[src/rtl/slc_unit.sv]
// Rotate-left unit: combinational barrel result plus a valid-qualified registered copy.
// Build option SLC_PIPE_EN splits the registered barrel with a mid-stage register (latency 2).
module slc_unit #(
    parameter int unsigned N = 32,
    parameter int unsigned K = $clog2(N)
) (
    input  logic         clk,
    input  logic         rst_n,
    input  logic [N-1:0] a,
    input  logic [K-1:0] b,
    input  logic         in_valid,
    output logic [N-1:0] r,
    output logic [N-1:0] r_q,
    output logic         out_valid
);

    logic         out_valid_q;
    logic [N-1:0] r_q_d;
    logic         out_valid_d;

    // Full logarithmic barrel for the same-cycle result
    always_comb begin
        r = a;
        for (int i = 0; i < int'(K); i++) begin
            if (b[i]) begin
                r = (r << (1 << i)) | (r >> (N - (1 << i)));
            end
        end
    end

`ifdef SLC_PIPE_EN
    localparam int unsigned H  = (K + 1) / 2;
    localparam int unsigned RB = (K > H) ? (K - H) : 1;

    logic [N-1:0]  p_data_q, p_data_d;
    logic [RB-1:0] p_b_q, p_b_d;
    logic          p_valid_q, p_valid_d;

    // Front half of the barrel plus capture of the still-pending amount bits
    always_comb begin
        p_data_d  = p_data_q;
        p_b_d     = p_b_q;
        p_valid_d = in_valid;
        if (in_valid) begin
            p_data_d = a;
            for (int i = 0; i < int'(H); i++) begin
                if (b[i]) begin
                    p_data_d = (p_data_d << (1 << i)) | (p_data_d >> (N - (1 << i)));
                end
            end
            p_b_d = b[K-1 -: RB];
        end
    end

    // Back half finishes the rotate from the pipeline register
    always_comb begin
        r_q_d       = r_q;
        out_valid_d = p_valid_q;
        if (p_valid_q) begin
            r_q_d = p_data_q;
            for (int j = int'(H); j < int'(K); j++) begin
                if (p_b_q[j-int'(H)]) begin
                    r_q_d = (r_q_d << (1 << j)) | (r_q_d >> (N - (1 << j)));
                end
            end
        end
    end

    always_ff @(posedge clk or negedge rst_n) begin
        if (!rst_n) begin
            p_data_q  <= '0;
            p_b_q     <= '0;
            p_valid_q <= 1'b0;
        end else begin
            p_data_q  <= p_data_d;
            p_b_q     <= p_b_d;
            p_valid_q <= p_valid_d;
        end
    end
`else
    always_comb begin
        r_q_d       = r_q;
        out_valid_d = in_valid;
        if (in_valid) begin
            r_q_d = r;
        end
    end
`endif

    always_ff @(posedge clk or negedge rst_n) begin
        if (!rst_n) begin
            r_q         <= '0;
            out_valid_q <= 1'b0;
        end else begin
            r_q         <= r_q_d;
            out_valid_q <= out_valid_d;
        end
    end

    assign out_valid = out_valid_q;

endmodule

[config.mk]
export PLATFORM = ihp-sg13g2
export DESIGN_NAME = slc_unit
export DESIGN_NICKNAME = d
export VERILOG_FILES = /design/src/rtl/slc_unit.sv
export SDC_FILE = /design/constraint.sdc
export NUM_CORES = 1
export LEC_CHECK = 0
export ABC_AREA = 1
export BUFFER_PORTS_ARGS = -buffer_cell sg13g2_buf_2
export CORE_MARGIN = 30
export CORE_UTILIZATION = 62
export CTS_BUF_LIST = sg13g2_buf_16
export DETAILED_ROUTE_END_ITERATION = 6
export PLACE_DENSITY_LB_ADDON = 0.25
export SLEW_MARGIN = 15
export SYNTH_ARGS = -nofsm -noshare
export SYNTH_HDL_FRONTEND = slang
export SYNTH_SLANG_ARGS = --single-unit
[constraint.sdc]
create_clock -name clk -period 3.2 [get_ports clk]
set_input_delay 0.64 -clock clk [delete_from_list [all_inputs] [get_ports clk]]
set_output_delay 0.64 -clock clk [all_outputs]
set_load 0.05 [all_outputs]
[ihp-sg13g2_excerpts/config.mk]
# From ihp-sg13g2/config.mk (excerpt)
# The design's config.mk overrides what is set with ?=.
export DONT_USE_CELLS += \
sg13g2_lgcp_1 \
sg13g2_sighold \
sg13g2_slgcp_1 \
sg13g2_dfrbp_2
export MIN_ROUTING_LAYER    ?= Metal2
export MAX_ROUTING_LAYER    ?= Metal5
[ihp-sg13g2_excerpts/tech.lef]
# From ihp-sg13g2/lef/sg13g2_tech.lef (excerpt)
LAYER Metal1
  TYPE ROUTING ;
  DIRECTION HORIZONTAL ;
  PITCH 0.42 ;
  WIDTH 0.16 ;
END Metal1
LAYER Metal2
  TYPE ROUTING ;
  DIRECTION VERTICAL ;
  PITCH 0.48 ;
  WIDTH 0.20 ;
END Metal2
LAYER Metal3
  TYPE ROUTING ;
  DIRECTION HORIZONTAL ;
  PITCH 0.42 ;
  WIDTH 0.20 ;
END Metal3
LAYER Metal4
  TYPE ROUTING ;
  DIRECTION VERTICAL ;
  PITCH 0.48 ;
  WIDTH 0.20 ;
END Metal4
LAYER Metal5
  TYPE ROUTING ;
  DIRECTION HORIZONTAL ;
  PITCH 0.42 ;
  WIDTH 0.20 ;
END Metal5
# From ihp-sg13g2/lef/sg13g2_stdcell.lef (excerpt)
SITE CoreSite
  CLASS CORE ;
  SIZE 0.48 BY 3.78 ;
END CoreSite
[ihp-sg13g2_excerpts/setRC.tcl]
# From ihp-sg13g2/setRC.tcl (excerpt)
# kohm/um and pF/um, for estimates until the routed wires are extracted.
set_layer_rc -layer Metal2 -resistance 2.53519E-03 -capacitance 1.69121E-04
set_layer_rc -layer Metal3 -resistance 1.54329E-03 -capacitance 1.82832E-04
set_layer_rc -layer Metal4 -resistance 6.31424E-04 -capacitance 1.66454E-04
set_layer_rc -layer Metal5 -resistance 6.84051E-04 -capacitance 8.57431E-05
set_wire_rc -signal -resistance 2.07259E-03 -capacitance 1.73072E-04
set_wire_rc -clock -resistance 2.48603E-03 -capacitance 1.44812E-04
[ihp-sg13g2_excerpts/cells.lib]
/* Excerpt of the cell library that the flow read, with its values unchanged. Cells: for some kinds
   of gate, the type with the most instances after synthesis of run 1. It also covers part of the
   worst setup path after layout of run 1. Delay tables are given for some arcs of that path. The
   other tables are samples, cut to their first index points. Other cells, attributes and tables are
   omitted. */
/* ihp-sg13g2/lib/sg13g2_stdcell_typ_1p20V_25C.lib */
library (sg13g2_stdcell_typ_1p20V_25C) {
  delay_model : table_lookup;
  capacitive_load_unit (1,pf);
  leakage_power_unit : "1pW";
  time_unit : "1ns";
  voltage_unit : "1V";
  input_threshold_pct_fall : 50;
  input_threshold_pct_rise : 50;
  nom_temperature : 25;
  nom_voltage : 1.2;
  output_threshold_pct_fall : 50;
  output_threshold_pct_rise : 50;
  slew_lower_threshold_pct_fall : 20;
  slew_lower_threshold_pct_rise : 20;
  slew_upper_threshold_pct_fall : 80;
  slew_upper_threshold_pct_rise : 80;
  operating_conditions (sg13g2_stdcell_typ_1p20V_25C) {
    process : 1;
    temperature : 25;
    voltage : 1.2;
  }
  power_lut_template (POWER_7x7ds1) {
    variable_1 : input_transition_time;
    variable_2 : total_output_net_capacitance;
  }
  lu_table_template (TIMING_DELAY_7x7ds1) {
    variable_1 : input_net_transition;
    variable_2 : total_output_net_capacitance;
  }
  power_lut_template (passive_POWER_7x1ds1) {
    variable_1 : input_transition_time;
  }
  cell (sg13g2_and2_1) {
    area : 9.072;
    cell_leakage_power : 137.61;
    pin (X) {
      direction : "output";
      function : "(A*B)";
      timing () {
        related_pin : "B";
        timing_sense : positive_unate;
        timing_type : combinational;
        cell_rise (TIMING_DELAY_7x7ds1) {
          index_1 ("0.0186, 0.0966, 0.174, 0.3294, 0.6408, 1.263, 2.5074");
          index_2 ("0.001, 0.0234, 0.039, 0.0648, 0.108, 0.18, 0.3");
          values ( \
            "0.0708644, 0.139707, 0.183297, 0.254913, 0.374553, 0.573992, 0.906072", \
            "0.101782, 0.171414, 0.21506, 0.286705, 0.406499, 0.60576, 0.938076", \
            "0.12286, 0.19369, 0.237393, 0.309169, 0.428788, 0.628273, 0.960245", \
            "0.153264, 0.226618, 0.270243, 0.341977, 0.461873, 0.661303, 0.993491", \
            "0.194895, 0.275986, 0.319144, 0.390797, 0.510158, 0.709518, 1.04161", \
            "0.249501, 0.343695, 0.388548, 0.460117, 0.57928, 0.778562, 1.11102", \
            "0.321032, 0.436225, 0.485923, 0.559083, 0.679413, 0.879465, 1.2122" \
          );
        }
      }
    }
    pin (A) {
      direction : "input";
      capacitance : 0.00254256;
    }
    pin (B) {
      direction : "input";
      capacitance : 0.00253612;
    }
  }
  cell (sg13g2_buf_1) {
    area : 7.2576;
    pin (X) {
      direction : "output";
      function : "A";
      timing () {
        related_pin : "A";
        timing_sense : positive_unate;
        timing_type : combinational;
        cell_rise (TIMING_DELAY_7x7ds1) {
          index_1 ("0.0186, 0.0966, 0.174, 0.3294, 0.6408, 1.263, 2.5074");
          index_2 ("0.001, 0.0234, 0.039, 0.0648, 0.108, 0.18, 0.3");
          values ( \
            "0.0497009, 0.115315, 0.158891, 0.230819, 0.350969, 0.551218, 0.884669", \
            "0.0829743, 0.149228, 0.192875, 0.26469, 0.385024, 0.585176, 0.91895", \
            "0.103788, 0.170779, 0.214343, 0.286279, 0.406452, 0.606907, 0.940268", \
            "0.132908, 0.202704, 0.246186, 0.317797, 0.437829, 0.63809, 0.971759", \
            "0.172056, 0.249008, 0.292117, 0.363637, 0.483223, 0.683356, 1.01661", \
            "0.224761, 0.315172, 0.358203, 0.429152, 0.5489, 0.747993, 1.08054", \
            "0.295565, 0.406667, 0.45348, 0.525325, 0.64542, 0.845755, 1.1786" \
          );
        }
      }
    }
    pin (A) {
      direction : "input";
      capacitance : 0.00226339;
    }
  }
  cell (sg13g2_dfrbpq_1) {
    area : 48.9888;
    cell_leakage_power : 510.516;
    pin (Q) {
      direction : "output";
      function : "IQ";
    }
    pin (CLK) {
      direction : "input";
      capacitance : 0.00276968;
      internal_power () {
        rise_power (passive_POWER_7x1ds1) {
          index_1 ("0.0186, 0.0966, 0.174");
          values ( \
            "0.0110468, 0.0106605, 0.0106869" \
          );
        }
      }
    }
    pin (D) {
      direction : "input";
      capacitance : 0.00141962;
    }
    pin (RESET_B) {
      direction : "input";
      capacitance : 0.00508666;
    }
    ff (IQ,IQN) {
      clear : "RESET_B'";
      clocked_on : "CLK";
      next_state : "D";
    }
  }
  cell (sg13g2_nand2_2) {
    area : 10.8864;
    pin (Y) {
      direction : "output";
      function : "!(A*B)";
      timing () {
        related_pin : "A";
        timing_sense : negative_unate;
        timing_type : combinational;
        cell_fall (TIMING_DELAY_7x7ds1) {
          index_1 ("0.0186, 0.0966, 0.174, 0.3294, 0.6408, 1.263, 2.5074");
          index_2 ("0.001, 0.0468, 0.078, 0.1296, 0.216, 0.36, 0.6");
          values ( \
            "0.027759, 0.128487, 0.194985, 0.3049, 0.488909, 0.795165, 1.30555", \
            "0.0486642, 0.169885, 0.237191, 0.347275, 0.531201, 0.837848, 1.34838", \
            "0.0604594, 0.205843, 0.277278, 0.388975, 0.572965, 0.879277, 1.39052", \
            "0.0763355, 0.262417, 0.345925, 0.467489, 0.655471, 0.962134, 1.4726", \
            "0.099341, 0.346731, 0.452737, 0.598365, 0.809961, 1.12933, 1.64114", \
            "0.131764, 0.467953, 0.607116, 0.796369, 1.05556, 1.42464, 1.97195", \
            "0.178595, 0.631576, 0.82412, 1.07624, 1.41814, 1.88283, 2.53313" \
          );
        }
      }
    }
    pin (A) {
      direction : "input";
      capacitance : 0.00559162;
    }
    pin (B) {
      direction : "input";
      capacitance : 0.00571313;
    }
  }
  cell (sg13g2_nand3_1) {
    area : 9.072;
    cell_leakage_power : 87.1848;
    pin (Y) {
      direction : "output";
      function : "!(A*B*C)";
      internal_power () {
        related_pin : "C";
        rise_power (POWER_7x7ds1) {
          index_1 ("0.0186, 0.0966, 0.174");
          index_2 ("0.001, 0.0234");
          values ( \
            "0.00232837, 0.00234017", \
            "0.00211818, 0.00223454", \
            "0.00217747, 0.0021787" \
          );
        }
      }
    }
    pin (A) {
      direction : "input";
      capacitance : 0.00287977;
    }
    pin (B) {
      direction : "input";
      capacitance : 0.00300949;
    }
    pin (C) {
      direction : "input";
      capacitance : 0.00297917;
    }
  }
}
Cells and area after synthesis of run 1, for the excerpt's cell types --
Cells by type:
- nand3_1 | count 224, area of all instances 2032.1 sq um
- nand2_2 | count 156, area of all instances 1698.3 sq um
- dfrbpq_1 | count 33, area of all instances 1616.6 sq um
- and2_1 | count 32, area of all instances 290.3 sq um
- buf_1 | count 7, area of all instances 50.8 sq um
- types not in the excerpt (11) | count 109, area of all instances 1422.5 sq um
- all cells | count 561, area of all instances 7110.6 sq um

Slew, load and delay along the final worst setup path of run 1 --
With extracted wires. A load is pins plus wire; the timer also models wire resistance, so a delay can differ from the table's value at that load.
Launch: path type input to output, arrival at the input port 0.6400 ns
Arc by arc:
- buf_2 | arc A->X, transitions rise->rise, input wire delay 0.0001 ns, slew at the input 0.0001 ns, load 0.0668 pF, arc delay 0.1445 ns
- buf_1 | arc A->X, transitions rise->rise, input wire delay 0.0009 ns, slew at the input 0.1422 ns, load 0.0437 pF, arc delay 0.2183 ns
- buf_1 | arc A->X, transitions rise->rise, input wire delay 0.0004 ns, slew at the input 0.1830 ns, load 0.0531 pF, arc delay 0.2552 ns
- nand2_2 | arc A->Y, transitions rise->fall, input wire delay 0.0007 ns, slew at the input 0.2211 ns, load 0.0097 pF, arc delay 0.0952 ns
- nand3_1 | arc B->Y, transitions fall->rise, input wire delay 0.0001 ns, slew at the input 0.0703 ns, load 0.0097 pF, arc delay 0.0764 ns
- nand3_1 | arc B->Y, transitions rise->fall, input wire delay 0.0001 ns, slew at the input 0.0742 ns, load 0.0101 pF, arc delay 0.1292 ns
- nand3_1 | arc B->Y, transitions fall->rise, input wire delay 0.0001 ns, slew at the input 0.1086 ns, load 0.0103 pF, arc delay 0.0934 ns
- nand2_2 | arc B->Y, transitions rise->fall, input wire delay 0.0001 ns, slew at the input 0.0742 ns, load 0.0125 pF, arc delay 0.0779 ns
- nand2_2 | arc A->Y, transitions fall->rise, input wire delay 0.0001 ns, slew at the input 0.0546 ns, load 0.0104 pF, arc delay 0.0448 ns
- and2_1 | arc B->X, transitions rise->rise, input wire delay 0.0001 ns, slew at the input 0.0590 ns, load 0.0059 pF, arc delay 0.1019 ns
- buf_2 | arc A->X, transitions rise->rise, input wire delay 0.0001 ns, slew at the input 0.0373 ns, load 0.0564 pF, arc delay 0.1479 ns
End of the path: data arrival time 2.0292 ns, data required time 2.5600 ns, setup slack 0.5308 ns

==> results of run 1 <==
-- cell type report --
| type | instances | area (sq um) | area share, % |
|---|---|---|---|
| clock buffers | 9 | 408 | 5.09 |
| repair buffers | 161 | 1360 | 16.9 |
| inverters | 6 | 83.5 | 1.04 |
| multi-input cells | 480 | 4510 | 56.3 |
| clock inverters | 7 | 38.1 | 0.475 |
| flip-flops and latches | 33 | 1620 | 20.2 |
-- per-stage QoR --
step                      cell area (sq um)  setup slack, ns
after CTS                              8020            0.559
after detailed placement               7570            0.562
final                                  8020            0.531
after global routing                   8020            0.428
after floorplan                        7110             1.18
after global placement                 7570            0.593
-- worst max path at each step --
stage / endpoint / slack [ns] / depth (start not counted)
floorplan: r[8] / 1.18 / 10
global placement: r[22] / 0.59 / 11
detailed placement: r[1] / 0.56 / 11
CTS: r[1] / 0.56 / 11
global route: r[6] / 0.43 / 11
finish: r[1] / 0.53 / 11
-- critical path, cell delays in order --
cell and delay, ns:
sg13g2_buf_2 0.14, sg13g2_buf_1 0.22, sg13g2_buf_1 0.26, sg13g2_nand2_2 0.10, sg13g2_nand3_1 0.08, sg13g2_nand3_1 0.13, sg13g2_nand3_1 0.09, sg13g2_nand2_2 0.08
sg13g2_nand2_2 0.04, sg13g2_and2_1 0.10, sg13g2_buf_2 0.15
-- registers in the layout (all words and copies together) (netlist names) --
signal     flops
out_valid      1
r_q           32
-- kinds of logic (layout without fill, tap and decap cells) --
family                 Yosys count  in the layout  share of synthesized area (%)
and+or+nand+nor                480            480                           63.5
buffers and inverters           48            183                           13.8
DFF                             33             33                           22.7
-- layer usage --
metal | vias to the layer above | part of all wire (%)
Metal1 | 2176 | -
Metal2 | 1980 | 54
Metal4 | 4 | 6.7
Metal3 | 221 | 39
Metal5 | - | 0.15
-- placed cells by master, fill, tap and decap left out --
cell	n
sg13g2_inv_16	1
sg13g2_buf_16	9
sg13g2_and2_1	32
sg13g2_nand2_1	68
sg13g2_inv_4	1
sg13g2_dfrbpq_1	33
sg13g2_buf_2	104
sg13g2_nand2_2	156
sg13g2_inv_8	1
sg13g2_inv_1	8
sg13g2_buf_1	57
sg13g2_inv_2	2
sg13g2_nand3_1	224
-- report_power, final --
part           internal [mW]  switching [mW]
Sequential             0.618          0.0180
Clock                  0.414           0.158
Combinational          0.181           0.430
Total                   1.21           0.606
==> impl_metrics.py, run 1 <==
metrics = {
    "clock_network": {
        "h-tree-depth": 3,
        "cts_setup_buffers": 0,
        "cts_tree": "done",
        "cts-hold-fix-buffers": 0,
        "tritoncts.num_buffers": 9,
        "tritoncts_num_sinks": 33,
        "clk-insertion-delay-late_ns": 0.16,
        "clockRootBuffer": "sg13g2_buf_16",
        "post_cts.resized_instances": 0,
        "clock_edge_transition_at_the_registers_on_the_reported_setup_and_hold_paths_ns": 0.02,
        "maximum_clock_insertion_buffer_count": 2,
    },
    "sta": {
        "setup_viol_count_final": 0,
        "finalHoldViolations": 0,
        "clock.fmax_mhz": 375,
        "tns_ns": 0,
        "slew_headroom_pct": 89.8,
        "period_needed_ns": 2.67,
        "final_max_slew_viol_count": 0,
        "timing_worst_slew_pin_value_ns": 0.256,
        "unrepaired_setup_endpoints_after_global_routing": "no",
        "worst_clock_skew_ns": 0,
        "min_period_over_period_pct": 83.4,
        "fin_worst_hold_slack_ns": 0.290,
        "drv_fanout": 0,
    },
    "yosys": {
        "yosysSeqAreaShare_pct": 22.7,
        "yosys_warnings": 1,
        "synth.largest_area_cell": "sg13g2_nand3_1",
        "ys_top_cells_by_count": "224 x sg13g2_nand3_1, 156 x sg13g2_nand2_2, 68 x sg13g2_nand2_1, 33 x sg13g2_dfrbpq_1, 32 x sg13g2_and2_1",
        "synth.top_cell.area_share_pct": 28.6,
        "post_synth_num_cell_types": 16,
        "yosys-top-cells-area": "sg13g2_nand3_1 29%, sg13g2_nand2_2 24%, sg13g2_dfrbpq_1 23%",
        "most_instantiated_library_cell_after_synthesis": "sg13g2_nand3_1",
        "synthCells": 561,
        "synth_seq_cells": 33,
        "ys_dominant_reg_cell": "sg13g2_dfrbpq_1",
        "synth.cell_area_sq_um": 7110,
        "syn-mean-instance-area_sq_um": 12.7,
        "synth.net_count": 601,
    },
    "job": {
        "maxCapViolCount": 0,
    },
    "finish": {
        "layout_area_growth_over_synthesis_pct": 12.8,
        "layout.core_utilization_pct": 71.1,
        "stdcell_count": 696,
        "final_net_count": 731,
        "antennaDiodeCount": 0,
        "final_layout_size_suffix_gt1_share_pct": 39.4,
        "filler_cell_count": 582,
    },
    "critical_path": {
        "crit_path_start_kind": "input pin",
        "rrSetupSlack_ns": 2.77,
        "critPathCaptureType": "primary output",
        "crit-reg2reg-launch": "r_q[28]$_DFFE_PN0P_",
        "r2r.worst_path.cells": 2,
        "worst_ep_arrival_time_ns": 2.03,
        "worstPathMaxFanout": 8,
        "critical_path_required_ns": 2.56,
        "crit_path_start": "b[0]",
        "critical_path.reg2reg.endpoint": "r_q[28]$_DFFE_PN0P_",
        "critPathKind": "in2out",
    },
    "floorplan": {
        "ios": 105,
        "n_tap_cell": 0,
        "die-height_microns": 167,
        "floorplan.rows": 28,
        "die-width_microns": 167,
        "fp.coreArea_sq_um": 11300,
        "start_util_pct": 63.0,
        "die_outline_area_sq_um": 27900,
    },
    "power_and_ir_drop": {
        "p_leak_nw": 259,
        "report.power.total_mw": 1.82,
        "power_density_nw_per_um2": 227,
        "ir_worst_vdd_mv": 4.92,
    },
    "hold_path": {
        "worstHoldStart": "r_q[2]$_DFFE_PN0P_",
        "min_path_cells": 2,
        "hold_path_class": "reg2reg",
        "timing.hold.worst_endpoint": "r_q[2]$_DFFE_PN0P_",
    },
    "routing": {
        "routed-via-count": 4381,
        "wl_metal2_microns": 10000,
        "final_antenna_net_count": 0,
        "wl_metal4_microns": 1240,
        "metal3_wirelength_microns": 7240,
        "detail_route.drc_violations": 0,
        "detailedRoute.firstIterationViolations": 407,
        "routed_via_density": 6.29,
        "route.final.wire_length_microns": 18500,
        "wire_per_inst_microns": 26.6,
        "firstDrtPassIters": 4,
    },
    "place": {
        "numPlacedInstances": 680,
        "dp.final_hpwl_microns": 15900,
        "finalWeightedCongestion": 0.539,
        "io_buffers": 104,
    },
    "global_routing": {
        "grt_util_metal3_pct": 12.3,
        "global_route.usage.metal4_pct": 0.460,
        "busiest_layer": "Metal2",
        "via_count_of_the_first_global_routing_pass": 4221,
        "grt_pass1_wl_microns": 28700,
        "grt_antenna_before_repair": 0,
        "grt_max_degree": 9,
        "gr-usage-all-layers_pct": 8.87,
        "overflow": 0,
        "globalRoutemetal2Util_pct": 24.2,
    },
    "status": {
        "status": "completed",
    },
}
Note: power is estimated with default switching activity, not from simulation.
==> inputs of run 2 (changes only) <==
--- a/config.mk
+++ b/config.mk
@@ -5,10 +5,10 @@
 export SDC_FILE = /design/constraint.sdc
 export NUM_CORES = 1
 export LEC_CHECK = 0
-export ABC_AREA = 1
+export ABC_AREA = 0
 export BUFFER_PORTS_ARGS = -buffer_cell sg13g2_buf_2
 export CORE_MARGIN = 30
-export CORE_UTILIZATION = 62
+export CORE_UTILIZATION = 55
 export CTS_BUF_LIST = sg13g2_buf_16
 export DETAILED_ROUTE_END_ITERATION = 6
 export PLACE_DENSITY_LB_ADDON = 0.25
==> constraint.sdc (replaced) <==
create_clock -name clk -period 2.79 [get_ports clk]
set_input_delay 0.558 -clock clk [delete_from_list [all_inputs] [get_ports clk]]
set_output_delay 0.558 -clock clk [all_outputs]
set_load 0.05 [all_outputs]
==> run 2 against run 1 <==
  * First-iteration DRC count decreased by 66%
  * Flip-flop and latch count unchanged
  * Global-route usage decreased by 2.0 points
==> impl_metrics.py, run 2 <==
metrics = {
    "critical_path": {
        "critical_path_stages": 5,
        "crit_path_start_kind": "input pin",
        "r2r.worst_path.cells": 1,
        "critPathTopFamily": "multiplexers",
        "cells_along_the_critical_path": "buf_2, buf_1, mux4_1, mux4_1, buf_2",
        "worst_ep_arrival_time_ns": 1.80,
        "critPathCaptureType": "primary output",
        "critical_path.n_buffers_inverters": 3,
        "rrSetupSlack_ns": 2.36,
        "cp-endpoint": "r[17]",
        "critPathKind": "in2out",
        "cp_slowest_stage_delay_ns": 0.38,
        "critPathSlowestCell": "sg13g2_mux4_1",
        "worstPathMaxFanout": 8,
        "crit_path_start": "b[3]",
        "critical_path.reg2reg.endpoint": "r_q[27]$_DFFE_PN0P_",
        "critical_path_required_ns": 2.23,
        "crit-reg2reg-launch": "r_q[27]$_DFFE_PN0P_",
    },
    "routing": {
        "final_antenna_net_count": 0,
        "route.final.wire_length_microns": 13800,
        "routed_via_density": 7.27,
        "firstDrtPassIters": 4,
        "routed-via-count": 2282,
        "wire_per_inst_microns": 44.0,
        "detail_route.drc_violations": 0,
        "detailedRoute.firstIterationViolations": 139,
    },
    "place": {
        "io_buffers": 104,
        "dp_slack_ns": 0.427,
        "finalWeightedCongestion": 0.613,
        "dp.final_hpwl_microns": 11800,
        "placed_area_sq_um": 6460,
    },
    "finish": {
        "postLayoutCellArea_sq_um": 6900,
        "final_net_count": 349,
        "layout_commonest_cell": "sg13g2_buf_2",
        "mostFrequentLayoutCells": "104 x sg13g2_buf_2, 64 x sg13g2_mux4_1, 33 x sg13g2_dfrbpq_1, 33 x sg13g2_buf_1",
        "regMostFlops": "r_q",
        "number_of_flip_flops_in_the_largest_register": 32,
        "layout.core_utilization_pct": 69.4,
        "layout_area_growth_over_synthesis_pct": 20.8,
        "final_layout_size_suffix_gt1_share_pct": 46.2,
        "antennaDiodeCount": 0,
    },
    "global_routing": {
        "via_count_of_the_first_global_routing_pass": 2542,
        "grt_pass1_wl_microns": 19700,
        "grt_antenna_before_repair": 0,
        "grt_max_degree": 9,
        "overflow": 0,
        "gr-usage-all-layers_pct": 6.84,
    },
    "sta": {
        "clock.fmax_mhz": 424,
        "unrepaired_setup_endpoints_after_global_routing": "no",
        "tns_ns": 0,
        "finalHoldViolations": 0,
        "min_period_over_period_pct": 84.6,
        "setup_viol_count_final": 0,
        "slew_headroom_pct": 85.1,
        "post-route-worst-setup-slack_ns": 0.429,
        "final_max_slew_viol_count": 0,
        "timing_worst_slew_pin_value_ns": 0.374,
        "worst_clock_skew_ns": 0,
        "period_needed_ns": 2.36,
        "drv_fanout": 0,
    },
    "floorplan": {
        "die-width_microns": 162,
        "n_tap_cell": 0,
        "fp.coreArea_sq_um": 9950,
        "floorplan.rows": 26,
        "ios": 105,
        "die_outline_area_sq_um": 26200,
        "die-height_microns": 162,
        "start_util_pct": 57.4,
    },
    "yosys": {
        "synth.top_cell.area_share_pct": 42.7,
        "yosysSeqAreaShare_pct": 28.3,
        "post_synth_num_cell_types": 9,
        "yosys_warnings": 1,
        "synthCells": 185,
        "ys_dominant_reg_cell": "sg13g2_dfrbpq_1",
        "synth.largest_area_cell": "sg13g2_mux4_1",
        "most_instantiated_library_cell_after_synthesis": "sg13g2_mux4_1",
        "syn-mean-instance-area_sq_um": 30.9,
        "yosys-top-cells-area": "sg13g2_mux4_1 43%, sg13g2_dfrbpq_1 28%, sg13g2_mux2_2 11%",
        "ys_top_cells_by_count": "64 x sg13g2_mux4_1, 33 x sg13g2_dfrbpq_1, 32 x sg13g2_mux2_1, 32 x sg13g2_mux2_2, 8 x sg13g2_buf_2",
        "synth_seq_cells": 33,
        "synth.cell_area_sq_um": 5710,
        "synth.net_count": 225,
    },
    "power_and_ir_drop": {
        "power_frac_seq_pct": 34.6,
        "power_density_nw_per_um2": 334,
        "total_switching_power_uw": 738,
        "ir_worst_vdd_mv": 3.97,
        "report.power.total_mw": 2.31,
        "p_int_mw": 1.57,
        "p_leak_nw": 251,
        "sw_frac_of_total_pct": 32.0,
        "clkPwrFrac_pct": 27.9,
        "share_comb_of_total_power_pct": 37.5,
    },
    "clock_network": {
        "clockRootBuffer": "sg13g2_buf_16",
        "tritoncts_num_sinks": 33,
        "post_cts.resized_instances": 0,
        "cts_tree": "done",
        "h-tree-depth": 3,
        "clk-insertion-delay-late_ns": 0.16,
        "clock_edge_transition_at_the_registers_on_the_reported_setup_and_hold_paths_ns": 0.02,
        "maximum_clock_insertion_buffer_count": 2,
        "tritoncts.num_buffers": 9,
        "cts_setup_buffers": 0,
        "cts-hold-fix-buffers": 0,
    },
    "hold_path": {
        "hold_path_class": "reg2reg",
        "min_path_cells": 1,
    },
    "job": {
        "maxCapViolCount": 0,
    },
    "status": {
        "status": "completed",
    },
}
-- run 2: changes by cell type in the layout (fill, tap and decap cells not counted), sizes merged, moves of 24 or more --
cell	before	now
and2	32	0
nand3	224	0
mux4	0	64
buf	170	146
nand2	224	0
mux2	0	64
-- run 2: power by group through the flow --
stage / Sequential, mW / Clock, mW / Combinational, mW
after floorplan: 0.964 / 0 / 0.465
after global placement: 0.800 / 0 / 0.859
after detailed placement: 0.801 / 0 / 0.869
after CTS: 0.800 / 0.649 / 0.871
after global routing: 0.809 / 0.667 / 0.902
final: 0.798 / 0.644 / 0.864
-- run 2: area by class of cell --
type | instances | area [sq um]
multi-input combinational | 128 | 3660
sequential | 33 | 1620
clock buffer | 9 | 408
fill | 436 | 3050
timing repair buffer | 137 | 1180
clock inverter | 7 | 38.1
-- run 2: metal layers --
metal	track usage, %	wire length, microns	up-vias
Metal2	15.6	6840	1120
Metal4	0.0515	131	0
Metal3	12.1	6830	17
Metal5	0	0	-
Metal1	-	-	1145
-- run 2: metrics by stage --
step                      cells  hold WS, ns
after floorplan             185        0.457
after global placement      298        0.308
after detailed placement    298        0.310
after CTS                   314        0.316
after global routing        314        0.328
final                       314        0.312
-- run 2: logic make-up (layout without fill, tap and decap cells) --
kind of cell  count (synthesis)  count (layout)  share of synthesized area (%)
buf+inv                      24             153                           7.68
flops                        33              33                           28.3
mux                         128             128                           64.0
-- run 2: worst min path at each step --
stage          slack (ns)           startpoint             endpoint
3_5_place_dp         0.31  r_q[27]$_DFFE_PN0P_  r_q[27]$_DFFE_PN0P_
2_1_floorplan        0.46  r_q[21]$_DFFE_PN0P_  r_q[21]$_DFFE_PN0P_
6_report             0.31  r_q[23]$_DFFE_PN0P_  r_q[23]$_DFFE_PN0P_
3_3_place_gp         0.31  r_q[11]$_DFFE_PN0P_  r_q[11]$_DFFE_PN0P_
5_1_grt              0.33  r_q[11]$_DFFE_PN0P_  r_q[11]$_DFFE_PN0P_
4_1_cts              0.32  r_q[23]$_DFFE_PN0P_  r_q[23]$_DFFE_PN0P_
